--- src/rtl/fetch_pkg.sv ---
// Shared types and constants for the instruction fetch stage.
package fetch_pkg;

    localparam int          XLEN             = 32;
    localparam logic [31:0] PC_STEP          = 32'd4;
    localparam logic [31:0] RESET_PC_DEFAULT = 32'h0000_0000;

    typedef struct packed {
        logic [XLEN-1:0] pc;
        logic [XLEN-1:0] instr;
    } fetch_entry_t;

    function automatic logic [XLEN-1:0] word_align(input logic [XLEN-1:0] addr);
        return {addr[XLEN-1:2], 2'b00};
    endfunction

endpackage

--- src/rtl/fetch_fifo.sv ---
// Synchronous FIFO of fetched {pc, instr} entries with flush.
// Write-to-head latency 1 cycle; a push into a full FIFO is accepted only alongside a pop.
module fetch_fifo
    import fetch_pkg::*;
#(
    parameter int DEPTH = 2,
    localparam int AW = $clog2(DEPTH),
    localparam int CW = AW + 1
) (
    input  logic         clk,
    input  logic         reset,
    input  logic         flush_i,
    input  logic         push_i,
    input  fetch_entry_t push_dat_i,
    input  logic         pop_i,
    output fetch_entry_t head_dat_o,
    output logic [CW-1:0] count_o,
    output logic         empty_o
);

    fetch_entry_t  mem_q [DEPTH];
    logic [AW-1:0] wr_ptr_q, rd_ptr_q;
    logic [CW-1:0] count_q, count_d;
    logic          full;
    logic          push_ok, pop_ok;

    always_comb begin
        full    = (count_q == CW'(DEPTH));
        empty_o = (count_q == '0);
        push_ok = push_i & (~full | pop_i);
        pop_ok  = pop_i & ~empty_o;
        count_d = count_q;
        if (push_ok && !pop_ok) begin
            count_d = count_q + CW'(1);
        end else if (pop_ok && !push_ok) begin
            count_d = count_q - CW'(1);
        end
    end

    always_ff @(posedge clk) begin
        if (reset || flush_i) begin
            wr_ptr_q <= '0;
            rd_ptr_q <= '0;
            count_q  <= '0;
        end else begin
            if (push_ok) begin
                wr_ptr_q <= wr_ptr_q + AW'(1);
            end
            if (pop_ok) begin
                rd_ptr_q <= rd_ptr_q + AW'(1);
            end
            count_q <= count_d;
        end
    end

    // Storage needs no reset: the head is only consumed while count is non-zero.
    always_ff @(posedge clk) begin
        if (push_ok && !reset && !flush_i) begin
            mem_q[wr_ptr_q] <= push_dat_i;
        end
    end

    assign head_dat_o = mem_q[rd_ptr_q];
    assign count_o    = count_q;

endmodule

--- src/rtl/instr_fetch_unit.sv ---
// Fetch stage: PC, 1-cycle instruction memory reads, buffered {pc, instr} output.
// Latency 2 cycles req->out_valid; issue is credit-limited so every response has a slot.
module instr_fetch_unit
    import fetch_pkg::*;
#(
    parameter logic [31:0] RESET_PC   = RESET_PC_DEFAULT,
    parameter int          FIFO_DEPTH = 2
) (
    input  logic            clk,
    input  logic            reset,
    input  logic            redirect_valid,
    input  logic [XLEN-1:0] redirect_pc,
    output logic            imem_req,
    output logic [XLEN-1:0] imem_addr,
    input  logic [XLEN-1:0] imem_rdata,
    output logic            out_valid,
    input  logic            out_ready,
    output logic [XLEN-1:0] out_instr,
    output logic [XLEN-1:0] out_pc
);

    localparam int CW = $clog2(FIFO_DEPTH) + 1;
    localparam int OW = CW + 1;

    logic [XLEN-1:0] fetch_pc_q, fetch_pc_d;
    logic [XLEN-1:0] req_pc_q, req_pc_d;
    logic            inflight_q, inflight_d;

    logic [CW-1:0]   fifo_count;
    logic            fifo_empty;
    logic            pop, push;
    logic [OW-1:0]   occupancy;
    fetch_entry_t    head, push_dat;

    fetch_fifo #(
        .DEPTH (FIFO_DEPTH)
    ) u_fifo (
        .clk        (clk),
        .reset      (reset),
        .flush_i    (redirect_valid),
        .push_i     (push),
        .push_dat_i (push_dat),
        .pop_i      (pop),
        .head_dat_o (head),
        .count_o    (fifo_count),
        .empty_o    (fifo_empty)
    );

    always_comb begin
        pop          = ~fifo_empty & out_ready;
        push         = inflight_q & ~redirect_valid;
        push_dat.pc  = req_pc_q;
        push_dat.instr = imem_rdata;
        // Entries held plus the one in flight, minus the slot freed by this cycle's pop.
        occupancy    = OW'(fifo_count) + OW'(inflight_q) - OW'(pop);
        imem_req     = ~reset & ~redirect_valid & (occupancy < OW'(FIFO_DEPTH));
        imem_addr    = fetch_pc_q;

        fetch_pc_d   = fetch_pc_q;
        req_pc_d     = req_pc_q;
        inflight_d   = imem_req;
        if (redirect_valid) begin
            fetch_pc_d = word_align(redirect_pc);
            inflight_d = 1'b0;
        end else if (imem_req) begin
            fetch_pc_d = fetch_pc_q + PC_STEP;
            req_pc_d   = fetch_pc_q;
        end
    end

    always_ff @(posedge clk) begin
        if (reset) begin
            fetch_pc_q <= RESET_PC;
            req_pc_q   <= '0;
            inflight_q <= 1'b0;
        end else begin
            fetch_pc_q <= fetch_pc_d;
            req_pc_q   <= req_pc_d;
            inflight_q <= inflight_d;
        end
    end

    assign out_valid = ~fifo_empty;
    assign out_instr = fifo_empty ? '0 : head.instr;
    assign out_pc    = fifo_empty ? '0 : head.pc;

endmodule

--- config.mk ---
export PLATFORM = asap7
export DESIGN_NAME = instr_fetch_unit
export DESIGN_NICKNAME = d
export VERILOG_FILES = /design/src/rtl/fetch_pkg.sv /design/src/rtl/fetch_fifo.sv /design/src/rtl/instr_fetch_unit.sv
export SDC_FILE = /design/constraint.sdc
export NUM_CORES = 1
export LEC_CHECK = 0
export BUFFER_PORTS_ARGS = -buffer_cell BUFx4_ASAP7_75t_R
export CAP_MARGIN = 10
export CORE_ASPECT_RATIO = 0.75
export CORE_MARGIN = 1
export CORE_UTILIZATION = 46
export CORNER = WC
export CTS_CLUSTER_DIAMETER = 10
export DETAILED_ROUTE_END_ITERATION = 8
export GPL_ROUTABILITY_DRIVEN = 0
export GPL_TIMING_DRIVEN = 0
export PLACE_DENSITY = 0.75
export SETUP_SLACK_MARGIN = 20.0
export SKIP_CTS_REPAIR_TIMING = 1
export SLEW_MARGIN = 10
export SYNTH_ARGS = -nofsm -noshare
export SYNTH_HDL_FRONTEND = slang
export SYNTH_SLANG_ARGS = --single-unit
--- constraint.sdc ---
# times in ps, capacitances in fF
create_clock -name clk -period 600 [get_ports clk]
set_input_delay 60 -clock clk [delete_from_list [all_inputs] [get_ports clk]]
set_output_delay 60 -clock clk [all_outputs]
set_load 1 [all_outputs]
==> results.cfg, run 1 <==
[drt]
num_vias = 10564
route.m3.wl_mm = 1.41
detailedRoute.firstPassIterationCount = 4
post_drt_wl_per_cell_um = 2.11
final_antenna_net_count = 0
drcViolationCount = 0
postRouteWirelength_mm = 3.16
m4_length_um = 354
drt-m2-wl_mm = 1.31
route.detailed.vias_per_inst = 7.06
initialDrtViolationCount = 252

[clock_network]
worst_setup_hold_path_clk_slew_ps = 32
tritoncts = built
clock_sink_count = 190
h-tree-depth = 4
worst_skew_pair.late_latency_ps = 130
clockBufferDepth = 2
cts-buffers-inserted = 17
cts_root_buffer_type = BUFx4

[setup_path]
crit_required_ps = 540
crit_path_top_delay_cell = DFFHQNx1
ff2ff_setup_slack_ps = 79
reg2regPathDepth = 6
crit-reg2reg-capture = imem_addr[24]
endpoint_kind = output port
critPathArrivalTime_ps = 503
critPathKind = reg2out
timing.critical_path.slowest_cell_delay_ps = 80
critical_path.n_buffers_inverters = 5
critical_path.reg2reg.startpoint = imem_addr[3]
crit_path_cell_trace = BUFx3, NAND2x1, BUFx3, BUFx2, OA211x2, BUFx2, BUFx4
largest_delay_share_family_worst_path = buffers and inverters
largest_fanout_on_the_critical_path = 10
startpoint_type = flip-flop

[logic_synthesis]
post_synth_inst_count = 1107
yosys_warnings = 1
ys_seq_area_frac = 0.407
synth_compound_gate_area_share = 0.265
ys_async_sr_fraction = 0
synth-simple-area-share = 0.193
synth.ff_latch_count = 190
combinational_family_with_the_most_area_after_synthesis = compound AO/OA/AOI/OAI gates
post_synth_instance_area_um2 = 136
synthAdderAreaFrac = 0
synth_top_flop_cell = DFFHQNx1
xor_xnor_fraction_of_synth_area = 0.00236
syn_area_per_cell_um2 = 0.123
synth_cell_types = 38

[timing]
holdWs_ps = 4.24
finalHoldViolCount = 0
slew_viol_final = 0
timing.fmax_ghz = 1.78
grt_setup_unrepaired = yes
worstMarginPinSlew_ps = 103
post-route-period-util = 0.938
final.setup.tns_ps = 0
setup_viol = 0
relSlewSlack = 0.679
worst_clock_skew_ps = 10.8
period_needed_ps = 563

[run_status]
result_of_the_run = complete, no violations

[finish]
most-common-layout-cells = 253 x BUFx2, 190 x DFFHQNx1, 158 x BUFx4
drive_above_1_share = 0.506
num_antenna_cells = 0
seq_area_um2 = 55.4
multi_input_logic_area_um2 = 62.7
syn_to_final_growth_pct = 24.5
commonest_non_fill_non_tap_cell_in_the_layout = BUFx2
final.fill_count = 1545
nNetsFinal = 1443

[placement]
io_port_bufs = 157
post-dp-hpwl_mm = 2.30

[floorplanning]
io_pins = 166
die_outline_area_um2 = 369
chipWidth_um = 21.9
initial_core_util = 0.471
die-height_um = 16.9
std_cell_rows = 54
placeableCoreArea_um2 = 289

[worst_hold_path]
worst_hold_startpoint = redirect_pc[5]
holdPathStages = 4
hold_end = imem_addr[5]
min_path_type = in2reg

[power_and_ir_drop]
power_per_cell_area_nw_per_um2 = 4640
static-leakage-power_nw = 2430
peakVddDrop_mv = 2.15

[global_routing]
grt_max_degree = 21
grt_overflow_total = 0
total_routing_usage_reported_by_global_routing = 0.101
number_of_global_route_vias_before_repair = 9314
grt_pass1_wl_mm = 4.76

[run]
drv_cap = 0
stage by stage:
step                      cells  power (mW)  setup WS (ps)  utilization  cell area (um2)
final                      1496       0.787           36.9        0.587              170
after global routing       1496       0.809           18.4        0.587              170
after floorplan            1110       0.502            127            -              136
after global placement     1375       0.535           98.8        0.538              155
after CTS                  1407       0.781          -21.2        0.564              163
after detailed placement   1375       0.537           97.3        0.538              155
tightest hold or removal path: stages:
cell and delay [ps]:
BUFx2 23, BUFx4 38, NAND2x1 17, AOI21x1 15
Yosys cell counts (10+ instances only):
library cell	count	area (um2)
AND2x2	53	4.64
AND3x1	15	1.31
AO21x1	82	7.17
AO32x1	16	1.87
AOI21x1	38	4.43
BUFx2	170	12.4
DFFHQNx1	190	55.4
INVx1	114	4.99
NAND2x1	120	10.5
NOR2x1	44	3.85
OA211x2	104	12.1
OA21x2	74	7.55
OR3x1	29	2.54
OR4x1	10	1.02
logic make-up after synthesis:
logic type             after synthesis
AND/OR/NAND/NOR                    291
XOR/XNOR                             2
flip-flops                         190
AO/OA/AOI/OAI                      333
buffers and inverters              290
other                                1
metal layers:
layer  GRT usage  part of all wire
M6             0                 0
M4        0.0291              0.11
M7             0                 0
M5        0.0238             0.029
M3         0.187              0.45
M2         0.255              0.41
final cells by class:
cell class                      count  share of cell area
Multi-Input combinational cell    626               0.370
Sequential cell                   190               0.327
Timing Repair Buffer              246               0.133
Buffer                            175              0.0769
Inverter                          115              0.0298
Clock buffer                       18              0.0224
Clock inverter                     14              0.0217
Tap cell                          108              0.0186
Tie cell                            4             0.00103
sequential cells by signal, indices dropped and copies added (netlist names), named ones only:
signal,count
u_fifo.count_o,2
u_fifo.rd_ptr_q,1
req_pc_q,30
u_fifo.wr_ptr_q,1
inflight_q,1
u_fifo.mem_q,124
imem_addr,30
power breakdown:
part	internal (mW)	leakage (nW)	total (mW)	switching, mW
registers	0.360	542	0.389	0.0286
logic	0.0888	1770	0.146	0.0556
clock network	0.122	114	0.252	0.130
worst max-delay path by stage:
stage | start | depth (start not counted) | endpoint
2_1_floorplan | imem_addr[3] | 6 | imem_addr[24]
4_1_cts | inflight_q | 7 | imem_req
3_3_place_gp | imem_addr[3] | 6 | imem_addr[24]
3_5_place_dp | imem_addr[3] | 6 | imem_addr[31]
6_report | u_fifo.count_o[0] | 7 | out_pc[4]
5_1_grt | u_fifo.count_o[0] | 7 | out_instr[23]
Power figures use the tool's default switching activity.
==> inputs of run 2 (changes only) <==
- CORE_UTILIZATION: 46 -> 27
- CTS_CLUSTER_DIAMETER: 10 -> 8
- PLACE_DENSITY: 0.75 -> 0.53
==> run 2 against run 1 <==
Critical path depth unchanged. Non-clock buffer count decreased by 49. Sequential power about the same. Register-to-register slack improved by 5 ps. Worst hold slack improved by 8.5 ps. Design area decreased by 0.72%. Setup slack improved by 5.0 ps. Largest cell class unchanged. Clock power increased by 32%. Power increased by 10%. Count of clock-buffer cells in the layout increased by 5. Sequential share of layout area increased by 0.24 points. Clock skew decreased by 0.57 ps.
==> results.cfg, run 2 (synthesis gave the netlist of run 1 again) <==
[clock_network]
worst_setup_hold_path_clk_slew_ps = 24
clock_sink_count = 190
worst_skew_pair.late_latency_ps = 117
cts-buffers-inserted = 17
tritoncts = built
clockBufferDepth = 2
cts_root_buffer_type = BUFx8
h-tree-depth = 4

[power_and_ir_drop]
power_uw = 866
p_sw_frac = 0.237
p_int_uw = 659
clockPowerShare = 0.385
power_per_cell_area_nw_per_um2 = 5150
p_switching_uw = 205
comb_power_share = 0.164
peakVddDrop_mv = 2.18
static-leakage-power_nw = 2440
power.share.sequential = 0.451

[placement]
place.detailed.instances = 1445
dpl-instance-area_um2 = 157
post-dp-hpwl_mm = 2.69
io_port_bufs = 157
pre_cts_slack_ps = 93.9

[drt]
route.m3.wl_mm = 1.57
drt-m2-wl_mm = 1.63
postRouteWirelength_mm = 3.60
drcViolationCount = 0
initialDrtViolationCount = 204
m4_length_um = 288
detailedRoute.firstPassIterationCount = 4
route.detailed.vias_per_inst = 6.85
num_vias = 10357
post_drt_wl_per_cell_um = 2.38
final_antenna_net_count = 0

[global_routing]
grt_max_degree = 17
grtUsagem2 = 0.187
number_of_global_route_vias_before_repair = 9143
total_routing_usage_reported_by_global_routing = 0.0722
globalRoutem3Util = 0.128
grt_pass1_wl_mm = 5.29
m4_usage = 0.0245
grt_overflow_total = 0
grt_peak_use_layer = M2

[finish]
final_cell_area_um2 = 168
largest_reg_flops = 124
num_antenna_cells = 0
syn_to_final_growth_pct = 23.6
utilization = 0.339
nNetsFinal = 1394
commonest_non_fill_non_tap_cell_in_the_layout = BUFx2
drive_above_1_share = 0.487
largest-register = u_fifo.mem_q
most-common-layout-cells = 205 x BUFx2, 190 x DFFHQNx1, 157 x BUFx4
instances_no_fill = 1513

[timing]
worst_slack_ps = 42.0
holdWs_ps = 12.7
worst_clock_skew_ps = 10.3
final.setup.tns_ps = 0
slew_viol_final = 0
worstMarginPinSlew_ps = 113
period_needed_ps = 558
setup_viol = 0
grt_setup_unrepaired = yes
timing.fmax_ghz = 1.79
finalHoldViolCount = 0
relSlewSlack = 0.647
post-route-period-util = 0.930

[setup_path]
ff2ff_setup_slack_ps = 84
critPathArrivalTime_ps = 498
critPathKind = reg2out
startpoint_type = flip-flop
largest_fanout_on_the_critical_path = 10
crit_required_ps = 540
endpoint_kind = output port
reg2regPathDepth = 6

[run]
drv_cap = 0

[floorplanning]
die-height_um = 21.4
io_pins = 166
chipWidth_um = 27.9
die_outline_area_um2 = 599
initial_core_util = 0.274
std_cell_rows = 71
placeableCoreArea_um2 = 496

[worst_hold_path]
min_path_type = in2reg
holdPathStages = 3

[run_status]
result_of_the_run = complete, no violations
==> run 2: worst paths after layout <==
path,startpoint,end
setup / recovery,inflight_q,imem_req
hold / removal,imem_rdata[4],u_fifo.mem_q[0][4]
setup reg to reg,imem_addr[3],imem_addr[24]
hold reg to reg,u_fifo.mem_q[0][53],u_fifo.mem_q[0][53]
==> run 2: area by class of cell <==
type | count | area (um2)
buffer | 175 | 13.0
clock buffer | 23 | 7.33
clock inverter | 5 | 0.452
fill | 2484 | 328
inverter | 115 | 5.04
multi-input combinational | 626 | 62.7
sequential | 190 | 55.4
tap | 178 | 5.19
tie | 4 | 0.175
timing repair buffer | 197 | 18.9
==> run 2: worst max-delay path, cell delays in order, from the launching register on <==
cell and delay [ps]:
DFFHQNx1 73, BUFx2 49, OA21x2 46, AO21x2 59, NAND2x2 32, INVx2 22, BUFx3 47, BUFx4 50
==> run 2: power groups by stage <==
stage | logic [mW] | registers, mW | clock network [mW]
after detailed placement | 0.139 | 0.400 | 0
after floorplan | 0.106 | 0.396 | 0
final | 0.142 | 0.391 | 0.333
after global routing | 0.150 | 0.393 | 0.347
after CTS | 0.139 | 0.391 | 0.337
after global placement | 0.138 | 0.400 | 0
==> run 2: layer usage <==
metal | vias to the layer above | part of all wire
M7 | - | 0
M6 | 0 | 0
M5 | 0 | 0.028
M4 | 129 | 0.080
M3 | 550 | 0.44
M2 | 5631 | 0.45
M1 | 4047 | -
==> inputs of run 3 (changes only) <==
- CELL_PAD_IN_SITES_DETAIL_PLACEMENT: default -> 1
- CELL_PAD_IN_SITES_GLOBAL_PLACEMENT: default -> 1
- PLACE_DENSITY: 0.53 -> 0.62
==> run 3 against run 2 <==
Count of clock-buffer cells in the layout decreased by 1. Cell count increased by 0.20%. Design area decreased by 0.18%. Global-route usage increased by 0.21 points. Non-clock buffer count unchanged. Sequential power about the same. Register-to-register slack improved by 5 ps.
==> results.cfg, run 3 (synthesis gave the netlist of run 1 again) <==
[power_and_ir_drop]
comb_power_share = 0.170
power_uw = 840
p_int_uw = 626
p_switching_uw = 211
static-leakage-power_nw = 2420
peakVddDrop_mv = 2.08
power_per_cell_area_nw_per_um2 = 5000
p_sw_frac = 0.251
power.share.sequential = 0.465
clockPowerShare = 0.365

[drt]
postRouteWirelength_mm = 3.71
final_antenna_net_count = 0
post_drt_wl_per_cell_um = 2.45
detailedRoute.firstPassIterationCount = 4
initialDrtViolationCount = 210
route.detailed.vias_per_inst = 6.80
num_vias = 10304
drcViolationCount = 0

[clock_network]
clock_sink_count = 190
worst_skew_pair.late_latency_ps = 120
h-tree-depth = 4
worst_setup_hold_path_clk_slew_ps = 22
tritoncts = built
cts_root_buffer_type = BUFx8
clockBufferDepth = 2
cts-buffers-inserted = 17

[setup_path]
critical_path.n_buffers_inverters = 4
crit_required_ps = 540
crit_cells = 7
reg2regPathDepth = 6
ff2ff_setup_slack_ps = 89
endpoint_kind = output port
largest_fanout_on_the_critical_path = 10
timing.critical_path.slowest_cell_delay_ps = 73
startpoint_type = flip-flop
largest_delay_share_family_worst_path = buffers and inverters
timing.critical_path.to = imem_req
crit_path_top_delay_cell = DFFHQNx1
critical_path.reg2reg.startpoint = imem_addr[3]
critPathArrivalTime_ps = 504
crit-reg2reg-capture = imem_addr[24]
critPathKind = reg2out
cp-startpoint = inflight_q
crit_path_cell_trace = BUFx2, OA21x2, AO21x2, NAND2x2, INVx2, BUFx3, BUFx4

[finish]
utilization = 0.339
syn_to_final_growth_pct = 23.4
instances_no_fill = 1516
final.fill_count = 2889
commonest_non_fill_non_tap_cell_in_the_layout = BUFx2
drive_above_1_share = 0.488
largest_reg_flops = 124
nNetsFinal = 1394
largest-register = u_fifo.mem_q
most-common-layout-cells = 206 x BUFx2, 190 x DFFHQNx1, 157 x BUFx4
num_antenna_cells = 0

[global_routing]
number_of_global_route_vias_before_repair = 9406
grt_overflow_total = 0
total_routing_usage_reported_by_global_routing = 0.0744
grt_pass1_wl_mm = 5.44
grt_max_degree = 17

[floorplanning]
io_pins = 166
chipWidth_um = 27.9
placeableCoreArea_um2 = 496
die_outline_area_um2 = 599
std_cell_rows = 71
die-height_um = 21.4
initial_core_util = 0.274

[run]
drv_cap = 0

[placement]
io_port_bufs = 157
post-dp-hpwl_mm = 2.77
place.detailed.instances = 1445

[timing]
period_needed_ps = 564
timing.fmax_ghz = 1.77
post-route-period-util = 0.940
relSlewSlack = 0.650
worst_clock_skew_ps = 10.9
worstMarginPinSlew_ps = 112
slew_viol_final = 0
grt_setup_unrepaired = yes
finalHoldViolCount = 0
setup_viol = 0

[worst_hold_path]
worst_hold_startpoint = redirect_pc[15]
min_path_type = in2reg

[run_status]
result_of_the_run = complete, no violations
[run 3: per-layer routing]
layer | track usage | wire length, um
M5 | 0.0171 | 99
M7 | 0 | 0
M4 | 0.0219 | 237
M3 | 0.135 | 1640
M6 | 0 | 0
M2 | 0.191 | 1740
[run 3: cell type report]
class | count | area (um2) | share of cell area
buffer | 175 | 13.0 | 0.0774
timing repair buffer | 197 | 18.9 | 0.113
clock buffer | 22 | 6.21 | 0.0370
inverter | 115 | 5.04 | 0.0300
sequential | 190 | 55.4 | 0.330
clock inverter | 9 | 1.30 | 0.00773
tap | 178 | 5.19 | 0.0309
multi-input combinational | 626 | 62.7 | 0.373
tie | 4 | 0.175 | 0.00104
[run 3: tightest hold or removal path, stage by stage]
cell     delay, ps
BUFx4           34
NAND2x1         15
OA21x2          27
AOI21x1         12
[run 3: how the worst min path moves through the flow]
stage	slack (ps)	depth (start not counted)	end
2_1_floorplan	70	2	imem_addr[13]
3_3_place_gp	81	1	u_fifo.mem_q[0][57]
3_5_place_dp	81	1	u_fifo.mem_q[0][48]
4_1_cts	-17	2	u_fifo.mem_q[0][14]
5_1_grt	6	3	u_fifo.mem_q[0][24]
6_report	12	4	imem_addr[15]
[run 3: stage by stage]
step                setup WS (ps)  area [um2]  hold WS [ps]  setup TNS [ps]
floorplan                     127         136          69.6               0
global placement             90.0         157          80.8               0
detailed placement           85.8         157          81.5               0
CTS                         -24.1         165         -17.1           -24.1
global route                 18.2         168          5.97               0
finish                       36.0         168          12.1               0
[run 3: power by group through the flow]
stage	clock network [mW]	registers, mW	logic [mW]
2_1_floorplan	0	0.396	0.106
3_3_place_gp	0	0.399	0.138
3_5_place_dp	0	0.400	0.139
4_1_cts	0.311	0.391	0.140
5_1_grt	0.321	0.393	0.151
6_report	0.307	0.390	0.142
